File: config.mk
export PLATFORM = asap7
export DESIGN_NAME = morse_tx_player_flat
export DESIGN_NICKNAME = d
export VERILOG_FILES = /design/src/rtl/morse_pkg.sv /design/src/rtl/morse_tx_player_if.sv /design/src/rtl/morse_unit_timer.sv /design/src/rtl/morse_tx_player.sv /design/src/flat_wrapper.sv
export SDC_FILE = /design/constraint.sdc
export NUM_CORES = 1
export LEC_CHECK = 0
export BUFFER_PORTS_ARGS = -buffer_cell BUFx2_ASAP7_75t_R
export CORE_UTILIZATION = 55
export CORNER = WC
export DETAILED_ROUTE_END_ITERATION = 8
export GPL_TIMING_DRIVEN = 0
export HOLD_SLACK_MARGIN = 3.0
export PLACE_DENSITY = 0.77
export SLEW_MARGIN = 20
export SYNTH_ARGS = -nofsm -noshare
export SYNTH_HDL_FRONTEND = slang
export SYNTH_SLANG_ARGS = --single-unit
export TNS_END_PERCENT = 100
File: constraint.sdc
# times in ps, capacitances in fF
create_clock -name clock -period 1240 [get_ports clock]
set_clock_uncertainty 20 [all_clocks]
set_input_delay 186 -clock clock [delete_from_list [all_inputs] [get_ports clock]]
set_output_delay 186 -clock clock [all_outputs]
set_load 0.5 [all_outputs]
File: src/rtl/morse_pkg.sv
// Shared Morse definitions: slot field widths, unit timing and the player FSM states.
package morse_pkg;

    localparam int unsigned CODE_W    = 4;
    localparam int unsigned LEN_W     = 3;
    localparam int unsigned MAX_ELEMS = 4;

    localparam int unsigned DOT_UNITS      = 1;
    localparam int unsigned DASH_UNITS     = 3;
    localparam int unsigned ELEM_GAP_UNITS = 1;
    localparam int unsigned CHAR_GAP_UNITS = 3;

    localparam int unsigned UNITS_W = 2;

    typedef enum logic [2:0] {
        ST_IDLE,
        ST_MARK,
        ST_ELEM_GAP,
        ST_CHAR_GAP,
        ST_FINISH
    } state_e;

    // Units-remaining preload for a mark; the counter holds units minus one.
    function automatic logic [UNITS_W-1:0] mark_rem(input logic is_dash);
        return is_dash ? UNITS_W'(DASH_UNITS - 1) : UNITS_W'(DOT_UNITS - 1);
    endfunction

    // Out-of-range element counts play as a full four-element character.
    function automatic logic [LEN_W-1:0] clamp_len(input logic [LEN_W-1:0] len);
        return (len > LEN_W'(MAX_ELEMS)) ? LEN_W'(MAX_ELEMS) : len;
    endfunction

endpackage

File: src/rtl/morse_tx_player_if.sv
// Control and status bundle between the message source and the Morse player.
interface morse_tx_player_if #(
    parameter int unsigned NUM_CHARS = 8
);
    import morse_pkg::*;

    localparam int unsigned IDX_W = (NUM_CHARS > 1) ? $clog2(NUM_CHARS) : 1;

    logic                        start;
    logic                        abort;
    logic [NUM_CHARS*CODE_W-1:0] codes;
    logic [NUM_CHARS*LEN_W-1:0]  lengths;
    logic                        key;
    logic                        busy;
    logic                        done;
    logic [IDX_W-1:0]            char_idx;

    modport master (
        output start, abort, codes, lengths,
        input  key, busy, done, char_idx
    );

    modport slave (
        input  start, abort, codes, lengths,
        output key, busy, done, char_idx
    );

endinterface

File: src/rtl/morse_unit_timer.sv
// Morse unit prescaler: pulses unit_tick_o on the last cycle of every unit, restarted by clear_i.
module morse_unit_timer #(
    parameter int unsigned UNIT_CYCLES = 25_000_000
) (
    input  logic clk_i,
    input  logic rst_i,
    input  logic clear_i,
    output logic unit_tick_o
);

    localparam int unsigned CNT_W = (UNIT_CYCLES > 1) ? $clog2(UNIT_CYCLES) : 1;
    localparam logic [CNT_W-1:0] LAST = CNT_W'(UNIT_CYCLES - 1);

    logic [CNT_W-1:0] cnt_q, cnt_d;
    logic             tick_q, tick_d;

    // Tick is precomputed from the next count so it stays registered even at one cycle per unit.
    always_comb begin
        cnt_d  = (clear_i || tick_q) ? '0 : cnt_q + CNT_W'(1);
        tick_d = (cnt_d == LAST);
    end

    always_ff @(posedge clk_i) begin
        if (rst_i) begin
            cnt_q  <= '0;
            tick_q <= 1'b0;
        end else begin
            cnt_q  <= cnt_d;
            tick_q <= tick_d;
        end
    end

    assign unit_tick_o = tick_q;

endmodule

File: src/rtl/morse_tx_player.sv
// Plays a latched packed Morse message onto the key line with standard unit timing.
module morse_tx_player
    import morse_pkg::*;
#(
    parameter int unsigned UNIT_CYCLES = 25_000_000,
    parameter int unsigned NUM_CHARS   = 8
) (
    input  logic             clock,
    input  logic             reset,
    morse_tx_player_if.slave bus
);

    localparam int unsigned IDX_W  = (NUM_CHARS > 1) ? $clog2(NUM_CHARS) : 1;
    localparam int unsigned ELEM_W = $clog2(MAX_ELEMS);

    state_e                           state_q, state_d;
    logic [NUM_CHARS-1:0][CODE_W-1:0] codes_q, codes_d, codes_in;
    logic [NUM_CHARS-1:0][LEN_W-1:0]  lens_q, lens_d, lens_in;
    logic [IDX_W-1:0]                 char_q, char_d, char_nxt;
    logic [ELEM_W-1:0]                elem_q, elem_d;
    logic [UNITS_W-1:0]               rem_q, rem_d;
    logic                             key_q, key_d;
    logic                             busy_q, busy_d;
    logic                             done_q, done_d;

    logic             unit_tick;
    logic             playing;
    logic             span_done;
    logic             more_elems;
    logic             next_live;
    logic [CODE_W-1:0] cur_code;

    assign codes_in = bus.codes;
    assign lens_in  = bus.lengths;

    morse_unit_timer #(
        .UNIT_CYCLES(UNIT_CYCLES)
    ) u_timer (
        .clk_i      (clock),
        .rst_i      (reset),
        .clear_i    (!playing),
        .unit_tick_o(unit_tick)
    );

    // Slot bookkeeping derived from the latched message.
    always_comb begin
        playing    = (state_q == ST_MARK) || (state_q == ST_ELEM_GAP) || (state_q == ST_CHAR_GAP);
        span_done  = unit_tick && (rem_q == '0);
        char_nxt   = char_q + IDX_W'(1);
        cur_code   = codes_q[char_q];
        more_elems = (LEN_W'(elem_q) + LEN_W'(1)) < clamp_len(lens_q[char_q]);
        next_live  = (char_q != IDX_W'(NUM_CHARS - 1)) && (lens_q[char_nxt] != '0);
    end

    always_comb begin
        state_d = state_q;
        codes_d = codes_q;
        lens_d  = lens_q;
        char_d  = char_q;
        elem_d  = elem_q;
        rem_d   = rem_q;
        if (unit_tick && (rem_q != '0)) begin
            rem_d = rem_q - UNITS_W'(1);
        end

        if (bus.abort && playing) begin
            state_d = ST_IDLE;
        end else begin
            case (state_q)
                ST_IDLE, ST_FINISH: begin
                    state_d = ST_IDLE;
                    if (bus.start) begin
                        codes_d = codes_in;
                        lens_d  = lens_in;
                        char_d  = '0;
                        elem_d  = '0;
                        if (lens_in[0] != '0) begin
                            state_d = ST_MARK;
                            rem_d   = mark_rem(codes_in[0][0]);
                        end else begin
                            state_d = ST_FINISH;
                        end
                    end
                end
                ST_MARK: begin
                    if (span_done) begin
                        if (more_elems) begin
                            state_d = ST_ELEM_GAP;
                            elem_d  = elem_q + ELEM_W'(1);
                            rem_d   = UNITS_W'(ELEM_GAP_UNITS - 1);
                        end else if (next_live) begin
                            state_d = ST_CHAR_GAP;
                            rem_d   = UNITS_W'(CHAR_GAP_UNITS - 1);
                        end else begin
                            state_d = ST_FINISH;
                        end
                    end
                end
                ST_ELEM_GAP: begin
                    if (span_done) begin
                        state_d = ST_MARK;
                        rem_d   = mark_rem(cur_code[elem_q]);
                    end
                end
                ST_CHAR_GAP: begin
                    if (span_done) begin
                        state_d = ST_MARK;
                        char_d  = char_nxt;
                        elem_d  = '0;
                        rem_d   = mark_rem(codes_q[char_nxt][0]);
                    end
                end
                default: state_d = ST_IDLE;
            endcase
        end

        key_d  = (state_d == ST_MARK);
        busy_d = (state_d == ST_MARK) || (state_d == ST_ELEM_GAP) || (state_d == ST_CHAR_GAP);
        done_d = (state_d == ST_FINISH);
    end

    always_ff @(posedge clock) begin
        if (reset) begin
            state_q <= ST_IDLE;
            codes_q <= '0;
            lens_q  <= '0;
            char_q  <= '0;
            elem_q  <= '0;
            rem_q   <= '0;
            key_q   <= 1'b0;
            busy_q  <= 1'b0;
            done_q  <= 1'b0;
        end else begin
            state_q <= state_d;
            codes_q <= codes_d;
            lens_q  <= lens_d;
            char_q  <= char_d;
            elem_q  <= elem_d;
            rem_q   <= rem_d;
            key_q   <= key_d;
            busy_q  <= busy_d;
            done_q  <= done_d;
        end
    end

    assign bus.key      = key_q;
    assign bus.busy     = busy_q;
    assign bus.done     = done_q;
    assign bus.char_idx = char_q;

endmodule

File: src/flat_wrapper.sv
// flat-port wrapper written by rule: the top's interface ports become plain ports
module morse_tx_player_flat import morse_pkg::*;
#(
    parameter int unsigned UNIT_CYCLES = 25_000_000,
    parameter int unsigned NUM_CHARS   = 8
)
  (clock, reset, bus_start, bus_abort, bus_codes, bus_lengths, bus_key, bus_busy, bus_done, bus_char_idx);
  morse_tx_player_if #(.NUM_CHARS(NUM_CHARS)) bus_i ();
  input  logic clock;
  input  logic reset;
  input wire logic [$bits(bus_i.start)-1:0] bus_start;
  input wire logic [$bits(bus_i.abort)-1:0] bus_abort;
  input wire logic [$bits(bus_i.codes)-1:0] bus_codes;
  input wire logic [$bits(bus_i.lengths)-1:0] bus_lengths;
  output wire logic [$bits(bus_i.key)-1:0] bus_key;
  output wire logic [$bits(bus_i.busy)-1:0] bus_busy;
  output wire logic [$bits(bus_i.done)-1:0] bus_done;
  output wire logic [$bits(bus_i.char_idx)-1:0] bus_char_idx;
  assign bus_i.start = bus_start;
  assign bus_i.abort = bus_abort;
  assign bus_i.codes = bus_codes;
  assign bus_i.lengths = bus_lengths;
  assign bus_key = bus_i.key;
  assign bus_busy = bus_i.busy;
  assign bus_done = bus_i.done;
  assign bus_char_idx = bus_i.char_idx;
  morse_tx_player #(.UNIT_CYCLES(UNIT_CYCLES), .NUM_CHARS(NUM_CHARS)) u_core (.clock(clock), .reset(reset), .bus(bus_i));
endmodule
# [Word-level counts from Yosys, hierarchy flattened]
# Index checks and enable logic that the tools add are counted.
[totals] ram_bits=0 word_cells=113 mem_count=0 inputBits=60 latchBits=0 reg_bits=95 romBits=0 output_inout_bits=6
[classes] addsub=5 div=0 n_reduce_logical=22 n_mux=41 multipliers=0 n_shift=0 eq_ne=14 n_lt_le_gt_ge=5 bitwise_logic=1
[op_table] cell="3-bit two-way mux" n=12
[op_table] cell="2-bit two-way mux" n=16
[op_table] cell="25-bit by 1-bit adder with 25-bit output (second input constant)" n=1
[op_table] cell="25-bit == test (second input constant)" n=1
[op_table] cell="25-bit two-way mux" n=1
[op_table] cell="4-bit binary-select mux with 3-bit select" n=2
[op_table] cell="3-bit binary-select mux with 3-bit select" n=2
[op_table] cell="3-bit by 2-bit == test with 1-bit output (second input constant)" n=4
[op_table] cell="3-bit one-hot mux with 3 select lines" n=1
[op_table] cell="3-bit nonzero test" n=3
[op_table] cell="3-bit by 4-bit < comparator with 1-bit output (second input constant)" n=2
[op_table] cell="2-bit one-hot mux with 4 select lines" n=1
[op_table] cell="3-bit by 1-bit == test with 1-bit output (second input constant)" n=2
[op_table] cell="3-bit == test (second input constant)" n=2
[op_table] cell="2-bit by 1-bit inequality test with 1-bit output (second input constant)" n=3
[op_table] cell="2-bit one-hot mux with 3 select lines" n=1
[op_table] cell="3-bit one-hot mux with 2 select lines" n=1
[op_table] cell="6-bit AND reduction" n=1
[op_table] cell="1-bit logical OR" n=5
[op_table] cell="1-bit logical AND" n=4
[op_table] cell="4-bit two-way mux" n=1
[op_table] cell="4-bit AND reduction" n=1
[op_table] cell="2-bit nonzero test" n=2
[op_table] cell="2-bit OR reduction" n=2
[op_table] cell="16 further kinds" n=17

# [Depth between registers and ports, before layout]
# Gate-level depths: netlist (run 1).
[depth] depth_word=13 ltp_mapped=10 depth_no_buf=7

# [Cells and area by module]
# From an unflattened synthesis (run 1), not the netlist that was laid out.
[hier_totals] cells_unflattened=625 hier_area_um2=76.851
[by_module_without_submodules] mod="morse_tx_player" cells_per_inst=491 area_each_um2=58.714 n_inst=1
[by_module_without_submodules] mod="morse_unit_timer" cells_per_inst=134 area_each_um2=18.138 n_inst=1

# [Worst setup path before layout (run 1)]
# OpenSTA, ideal clock, no wires.
[synth_path] path_kind="reg-to-reg" startpoint="reg u_core.u_timer.cnt_q[0]" endpoint="reg u_core.u_timer.cnt_q[24]" arrival_ps=623.3 path_slack_ps=567.6 setup_ps=29.1 path_stages_with_launch=9 required_ps=1190.9 path_cell_list="DFFHQNx1 OR5x2 OR4x1 BUFx6f OR5x2 OR4x2 OR4x1 OAI21x1 AND3x2"
[synth_between] elab_chain_len=2
[synth_rtl] element="start: declaration" line_no="morse_unit_timer.sv:14" source="logic [CNT_W-1:0] cnt_q, cnt_d;"
[synth_rtl] element="start signal: assignment" line_no="morse_unit_timer.sv:28" source="cnt_q <= cnt_d;"
[synth_rtl] element="25-bit by 1-bit adder with 25-bit output" line_no="morse_unit_timer.sv:19" source="cnt_d = (clear_i || tick_q) ? '0 : cnt_q + CNT_W'(1);"
[synth_rtl] element="25-bit two-way mux" line_no="morse_unit_timer.sv:19"
# No other way between the ends.
# A chain may end at the register's enable or synchronous reset.

# [Worst setup path after layout (run 1)]
# Same ends and word-level chain as after synthesis.

==> impl_metrics.py, run 1 <==
metrics = {
    "placement": {
        "hpwlAfterDp_mm": 1.239,
        "postPlaceCellArea_sq_um": 83.94,
        "dp.cells": 783,
        "pre_cts_ws_ps": 541.1,
        "port_buffers": 64,
        "globalplace.congestion": 0.5852,
    },
    "cts": {
        "cts_tree": "done",
        "cts_max_level": 3,
        "ctsHoldBuffers": 0,
        "cts_resized": 0,
        "path_clk_slew_ps": 40,
        "cts_setup_buffers": 0,
        "clock_latency_ps": 97,
        "cts_inserted_buffers": 9,
        "cts.sinks": 94,
        "cts_root_buf": "BUFx4",
        "cts_buffer_depth": 2,
    },
    "timing": {
        "worst_pin_slew_ps": 125.4,
        "hold_slack_ps": 82.97,
        "finalCritPeriodShare_pct": 57.12,
        "finalSetupViolCount": 0,
        "tns_ps": 0,
        "worst_slack_ps": 531.7,
        "min_period_ps": 708.3,
        "rsz0062_at_grt": "no",
        "slew_headroom_pct": 60.83,
        "fmax_mhz": 1412,
        "slew_viol_final": 0,
        "hold_viol": 0,
    },
    "setup_path": {
        "r2r-start": "u_core.u_timer.cnt_q[0]",
        "reg2regPathDepth": 8,
        "crit_arrival_ps": 764,
        "start_kind": "flip-flop",
        "slowest_delay_ps": 116,
        "path_class": "reg2reg",
        "cp-end-kind": "flip-flop",
        "r2r-end": "u_core.u_timer.cnt_q[24]",
        "worst-path-buf-inv": 1,
        "r2r_setup_slack_ps": 532,
        "cpMaxStageDelayCell": "DFFHQNx1",
        "cp_max_fo": 8,
        "crit_chain": "OR5x2 -> OR4x1 -> BUFx6f -> OR5x2 -> OR4x2 -> OR4x1 -> OAI21x1 -> AND3x2",
        "cp_top_family": "simple AND/OR/NAND/NOR gates",
        "worstPathRequired_ps": 1296,
    },
    "pwr": {
        "leakagePower_nw": 1074,
        "p_total_mw": 0.1478,
        "ir_drop_mv": 0.8921,
        "powerDensity_nw_per_um2": 1725,
    },
    "grt": {
        "grt_use_total_pct": 10.36,
        "overflow": 0,
        "grt_max_degree": 15,
        "grt_pass1_vias": 5297,
        "grt_pass1_wl_mm": 2.558,
    },
    "die": {
        "io_pins": 66,
        "rows": 43,
        "die_h_um": 13.81,
        "die_w_um": 13.81,
        "start_util_pct": 56.17,
        "die_area_sq_um": 190.8,
        "core_area_sq_um": 136.7,
    },
    "detailed_routing": {
        "routed_wl_mm": 1.622,
        "drtAntennaViolNets": 0,
        "avgViaCountPerCell": 7.218,
        "drtPass1Iterations": 4,
        "vias": 5767,
        "initialDrtViolationCount": 114,
        "drc": 0,
        "wl_per_cell_um": 2.030,
    },
    "logic_synthesis": {
        "syn_area_sq_um": 76.76,
        "postSynthCellCount": 633,
        "async_flop_share_pct": 0,
        "syn-num-nets": 693,
        "synth.distinct_cells": 39,
        "synth_ff_type": "DFFHQNx1",
        "ys_warn_count": 1,
        "syn_area_per_cell_sq_um": 0.1213,
        "ys_ff_latch": 94,
        "ys_seq_area_share_pct": 35.71,
    },
    "cells_and_area": {
        "fin_util_pct": 62.68,
        "fillers": 777,
        "diodes": 0,
        "final_area_sq_um": 85.67,
        "fin_nets": 768,
        "stdcell_count": 799,
        "drive_above_1_share_pct": 49.65,
        "area_growth_pct": 11.60,
    },
    "worst_hold_path": {
        "min_path_type": "reg2reg",
        "hp-start": "u_core.u_timer.cnt_q[19]",
        "hold_depth": 2,
        "min_to": "u_core.u_timer.cnt_q[19]",
    },
    "status": {
        "status": "completed",
    },
    "job": {
        "cap_violations": 0,
    },
}
cell usage in the layout (no fill, tap or decap), types with 3 or more instances in the layout:
master,netlist,routed
AO21x1,20,20
NAND2x1,82,82
DFFHQNx1,94,94
BUFx2,95,161
AOI21x1,6,6
OR3x1,20,20
BUFx4,0,9
AND3x2,7,7
INVx1,52,52
OR5x1,4,4
OA21x2,15,15
XOR2x2,4,4
OR2x2,32,32
AND3x1,31,31
XNOR2x2,3,3
NOR2x1,17,17
OAI21x1,9,9
AO22x1,3,3
AO221x1,4,4
OR4x1,7,7
OA211x2,81,81
AND2x2,21,21
area by class of cell:
cell class	count	area [sq um]	area share, %
buffer	96	7.071	8.254
clock buffer	14	1.589	1.855
clock inverter	2	0.1458	0.1702
inverter	53	2.333	2.723
multi-input combinational	390	39.95	46.63
sequential	94	27.41	31.99
tap	86	2.508	2.927
timing repair buffer	64	4.666	5.446
registers in the layout, indices dropped and copies added (netlist names), 2 cells and up:
register,count
u_core.codes_q,32
u_core.rem_q,2
u_core.u_timer.cnt_q,25
u_core.lens_q,24
u_core.bus.char_idx,3
u_core.state_q,3
u_core.elem_q,2
tightest hold or removal path: cells and delay by family (launching register included):
family | cells | cell delay (ps)
flops | 1 | 84
simple gates | 2 | 44
power by group:
part | total [mW] | switching, mW | leakage, nW | internal (mW)
Combinational | 0.0283 | 0.0114 | 790 | 0.0161
Sequential | 0.0779 | 0.00287 | 255 | 0.0748
Clock | 0.0416 | 0.0232 | 29.2 | 0.0184
Total | 0.148 | 0.0374 | 1070 | 0.109
worst max-delay path by stage:
stage                                  startpoint                        to  depth (start not counted)
after global routing      u_core.u_timer.cnt_q[0]  u_core.u_timer.cnt_q[24]                          8
final                     u_core.u_timer.cnt_q[0]  u_core.u_timer.cnt_q[24]                          8
after detailed placement  u_core.u_timer.cnt_q[0]  u_core.u_timer.cnt_q[24]                          8
after CTS                 u_core.u_timer.cnt_q[0]  u_core.u_timer.cnt_q[24]                          8
after global placement    u_core.u_timer.cnt_q[0]  u_core.u_timer.cnt_q[24]                          8
after floorplan           u_core.u_timer.cnt_q[0]  u_core.u_timer.cnt_q[24]                          8
cell families (layout without fill, tap and decap cells):
| family | count (synthesis) | after routing | share of synthesized area [%] |
|---|---|---|---|
| simple gates | 233 | 233 | 27.58 |
| fa+ha+maj | 1 | 1 | 0.1709 |
| flops | 94 | 94 | 35.71 |
| buf+inv | 149 | 229 | 12.25 |
| compound gates | 148 | 148 | 22.60 |
| xor+xnor | 8 | 8 | 1.690 |
cell usage after synthesis, types with 2 or more instances:
| master | n | area share (%) |
|---|---|---|
| AO221x1 | 4 | 0.76 |
| NOR3x1 | 2 | 0.42 |
| OA211x2 | 81 | 12 |
| AOI21x1 | 6 | 0.91 |
| AND3x1 | 31 | 3.5 |
| XNOR2x2 | 3 | 0.63 |
| INVx1 | 52 | 3.0 |
| AO22x1 | 3 | 0.51 |
| AND2x2 | 21 | 2.4 |
| OR5x1 | 4 | 0.61 |
| OA21x2 | 15 | 2.0 |
| OR2x2 | 32 | 3.6 |
| OA31x2 | 2 | 0.57 |
| OR4x1 | 7 | 0.93 |
| NAND2x1 | 82 | 9.3 |
| AO21x1 | 20 | 2.3 |
| OR4x2 | 2 | 0.30 |
| OAI21x1 | 9 | 1.4 |
| AO31x2 | 2 | 0.61 |
| OR3x1 | 20 | 2.3 |
| DFFHQNx1 | 94 | 36 |
| BUFx2 | 95 | 9.0 |
| AND3x2 | 7 | 0.93 |
| AO33x2 | 2 | 0.38 |
| AND5x1 | 2 | 0.30 |
| OR5x2 | 2 | 0.34 |
| NOR2x1 | 17 | 1.9 |
| XOR2x2 | 4 | 0.84 |
| AND4x1 | 2 | 0.27 |
layer usage:
layer,GRT usage [%],part of all wire (%),vias to the layer above,wire length [um]
M1,-,-,2265,-
M2,25.32,41,3071,670
M3,19.44,45,380,736
M4,2.886,10,51,167
M5,3.076,2.9,0,47
M6,0,0,0,0
M7,0,0,-,0
No activity file was read; power rests on OpenSTA's default activity.
==> run 2: changes to the inputs <==
- ABC_AREA: not set -> 1
- CORE_UTILIZATION: 55 -> 54
- PLACE_DENSITY: 0.77 -> 0.79
- clock period: 1240 -> 610 ps (I/O delays scaled with it)
==> impl_metrics.py, run 2 <==
metrics = {
    "detailed_routing": {
        "avgViaCountPerCell": 6.787,
        "drtPass1Iterations": 4,
        "vias": 5844,
        "initialDrtViolationCount": 96,
        "drtAntennaViolNets": 0,
        "drc": 0,
        "wl_per_cell_um": 1.834,
        "routed_wl_mm": 1.579,
    },
    "pwr": {
        "powerDensity_nw_per_um2": 3511,
        "power_switching_share_pct": 26.41,
        "leakagePower_nw": 1118,
        "pwr-share-comb_pct": 21.2,
        "internal-power_mw": 0.2377,
        "seq_power_share_pct": 48.7,
        "ir_drop_mv": 1.325,
        "p_total_mw": 0.3245,
        "pwr-share-clk_pct": 30.0,
        "p_switching_mw": 0.08572,
    },
    "timing": {
        "hold_slack_ps": 22.45,
        "min_period_ps": 534.3,
        "rsz0062_at_grt": "no",
        "hold_viol": 0,
        "tns_ps": 0,
        "worst_slack_ps": 75.75,
        "fmax_mhz": 1872,
        "worst_pin_slew_ps": 117.1,
        "finalCritPeriodShare_pct": 87.58,
        "slew_headroom_pct": 63.40,
        "slew_viol_final": 0,
        "finalSetupViolCount": 0,
    },
    "logic_synthesis": {
        "syn_area_per_cell_sq_um": 0.1229,
        "yosysMostFrequentCell": "DFFHQNx1",
        "ys_warn_count": 1,
        "async_flop_share_pct": 0,
        "syn_area_sq_um": 79.91,
        "yosys-top-cells-area": "DFFHQNx1 34%, OA21x2 11%, NOR2x1 6.6%",
        "synth_compound_area_share_pct": 29.08,
        "ys_ff_latch": 94,
        "synth_top_area_share_pct": 34.30,
        "ys_seq_area_share_pct": 34.30,
        "synth_area_leader_cell": "DFFHQNx1",
        "syn-num-nets": 710,
        "synth_ff_type": "DFFHQNx1",
        "synth_comb_area_leader": "compound AO/OA/AOI/OAI gates",
        "synth.distinct_cells": 35,
        "synthXorXnorAreaFrac_pct": 0.8210,
        "synthAdderAreaFrac_pct": 0,
        "synthTopCellsByCount": "94 x DFFHQNx1, 90 x OA21x2, 82 x INVx1",
        "postSynthCellCount": 650,
        "synth-simple-area-share_pct": 25.51,
    },
    "setup_path": {
        "reg2regPathDepth": 6,
        "endpoint": "u_core.codes_q[19]",
        "r2r-end": "u_core.codes_q[19]",
        "r2r_setup_slack_ps": 76,
        "cp_max_fo": 10,
        "r2r-start": "u_core.state_q[0]",
        "worstPathRequired_ps": 667,
        "start_kind": "flip-flop",
        "path_class": "reg2reg",
        "crit_arrival_ps": 591,
        "cp-end-kind": "flip-flop",
        "cp-startpoint": "u_core.state_q[0]",
    },
    "cells_and_area": {
        "regMostFlops": "u_core.codes_q",
        "final_area_sq_um": 92.42,
        "stdcell_count": 861,
        "largest_register_ff_count": 32,
        "reg_top3": "u_core.codes_q: 32 flops, u_core.u_timer.cnt_q: 25 flops, u_core.lens_q: 24 flops",
        "final_cell_mix": "143 x BUFx2, 94 x DFFHQNx1, 90 x OA21x2, 82 x INVx1, 60 x NOR2x1",
        "multiInputGateArea_sq_um": 44.28,
        "drive_above_1_share_pct": 42.43,
        "fin_nets": 828,
        "fillers": 763,
        "fin_util_pct": 64.32,
        "seq_area_sq_um": 27.41,
        "diodes": 0,
        "final_common_cell": "BUFx2",
        "area_growth_pct": 15.65,
    },
    "grt": {
        "grt_max_degree": 15,
        "grt_use_total_pct": 9.925,
        "grt_pass1_vias": 5594,
        "overflow": 0,
        "grt_pass1_wl_mm": 2.523,
    },
    "cts": {
        "cts_max_level": 3,
        "cts_setup_buffers": 0,
        "cts_inserted_buffers": 9,
        "clock_latency_ps": 96,
        "cts_tree": "done",
        "cts_root_buf": "BUFx4",
        "cts_resized": 0,
        "cts_buffer_depth": 2,
        "path_clk_slew_ps": 40,
        "cts.sinks": 94,
        "ctsHoldBuffers": 22,
    },
    "placement": {
        "port_buffers": 65,
        "globalplace.congestion": 0.5994,
        "postPlaceCellArea_sq_um": 87.22,
        "pre_cts_ws_ps": 84.29,
        "hpwlAfterDp_mm": 1.222,
        "dp.cells": 803,
    },
    "die": {
        "die_w_um": 14.16,
        "die_h_um": 14.16,
        "start_util_pct": 55.61,
        "die_area_sq_um": 200.6,
        "core_area_sq_um": 143.7,
        "io_pins": 66,
        "rows": 44,
    },
    "job": {
        "cap_violations": 0,
    },
    "worst_hold_path": {
        "min_path_type": "in2reg",
    },
    "status": {
        "status": "completed",
    },
}
run 2: how the worst min path moves through the flow:
| stage | end | cells after the start | slack, ps | startpoint |
|---|---|---|---|---|
| after detailed placement | u_core.u_timer.cnt_q[15] | 3 | 89 | u_core.u_timer.cnt_q[15] |
| after global routing | u_core.u_timer.cnt_q[18] | 3 | 15 | reset |
| after floorplan | u_core.u_timer.cnt_q[18] | 1 | 67 | reset |
| after global placement | u_core.rem_q[0] | 2 | 87 | u_core.rem_q[0] |
| after CTS | u_core.codes_q[18] | 2 | 3 | bus_codes[18] |
| final | u_core.u_timer.cnt_q[18] | 3 | 22 | reset |
run 2: routing by layer:
layer,vias up,routed length (um),global-route usage [%]
M1,2360,-,-
M2,3166,593,20.63
M3,264,823,21.29
M4,54,108,2.518
M5,0,55,3.594
M6,0,0,0
M7,-,0,0
run 2: area by class of cell:
cell class | instances | area share, %
multi-input combinational | 417 | 47.91
buffer | 46 | 4.259
sequential | 94 | 29.66
timing repair buffer | 107 | 8.440
inverter | 93 | 4.638
clock buffer | 16 | 2.319
tap | 88 | 2.776
run 2: logic make-up (layout without fill, tap and decap cells):
group | Yosys count | after routing
AND/OR/NAND/NOR | 206 | 206
buffers and inverters | 139 | 262
XOR/XNOR | 4 | 4
flip-flops | 94 | 94
AO/OA/AOI/OAI | 207 | 207
run 2: worst max-delay path: stages (launching register included):
cell and delay, ps:
DFFHQNx1 109, NAND2x1 65, NOR2x1 72, INVx2 66, BUFx2 71, BUFx2 62
OA21x2 42
run 2: power groups by stage:
stage | Clock (mW) | Combinational, mW | Sequential, mW
detailed placement | 0 | 0.0649 | 0.164
global route | 0.103 | 0.0720 | 0.159
CTS | 0.0986 | 0.0669 | 0.158
floorplan | 0 | 0.0532 | 0.163
finish | 0.0975 | 0.0689 | 0.158
global placement | 0 | 0.0641 | 0.164
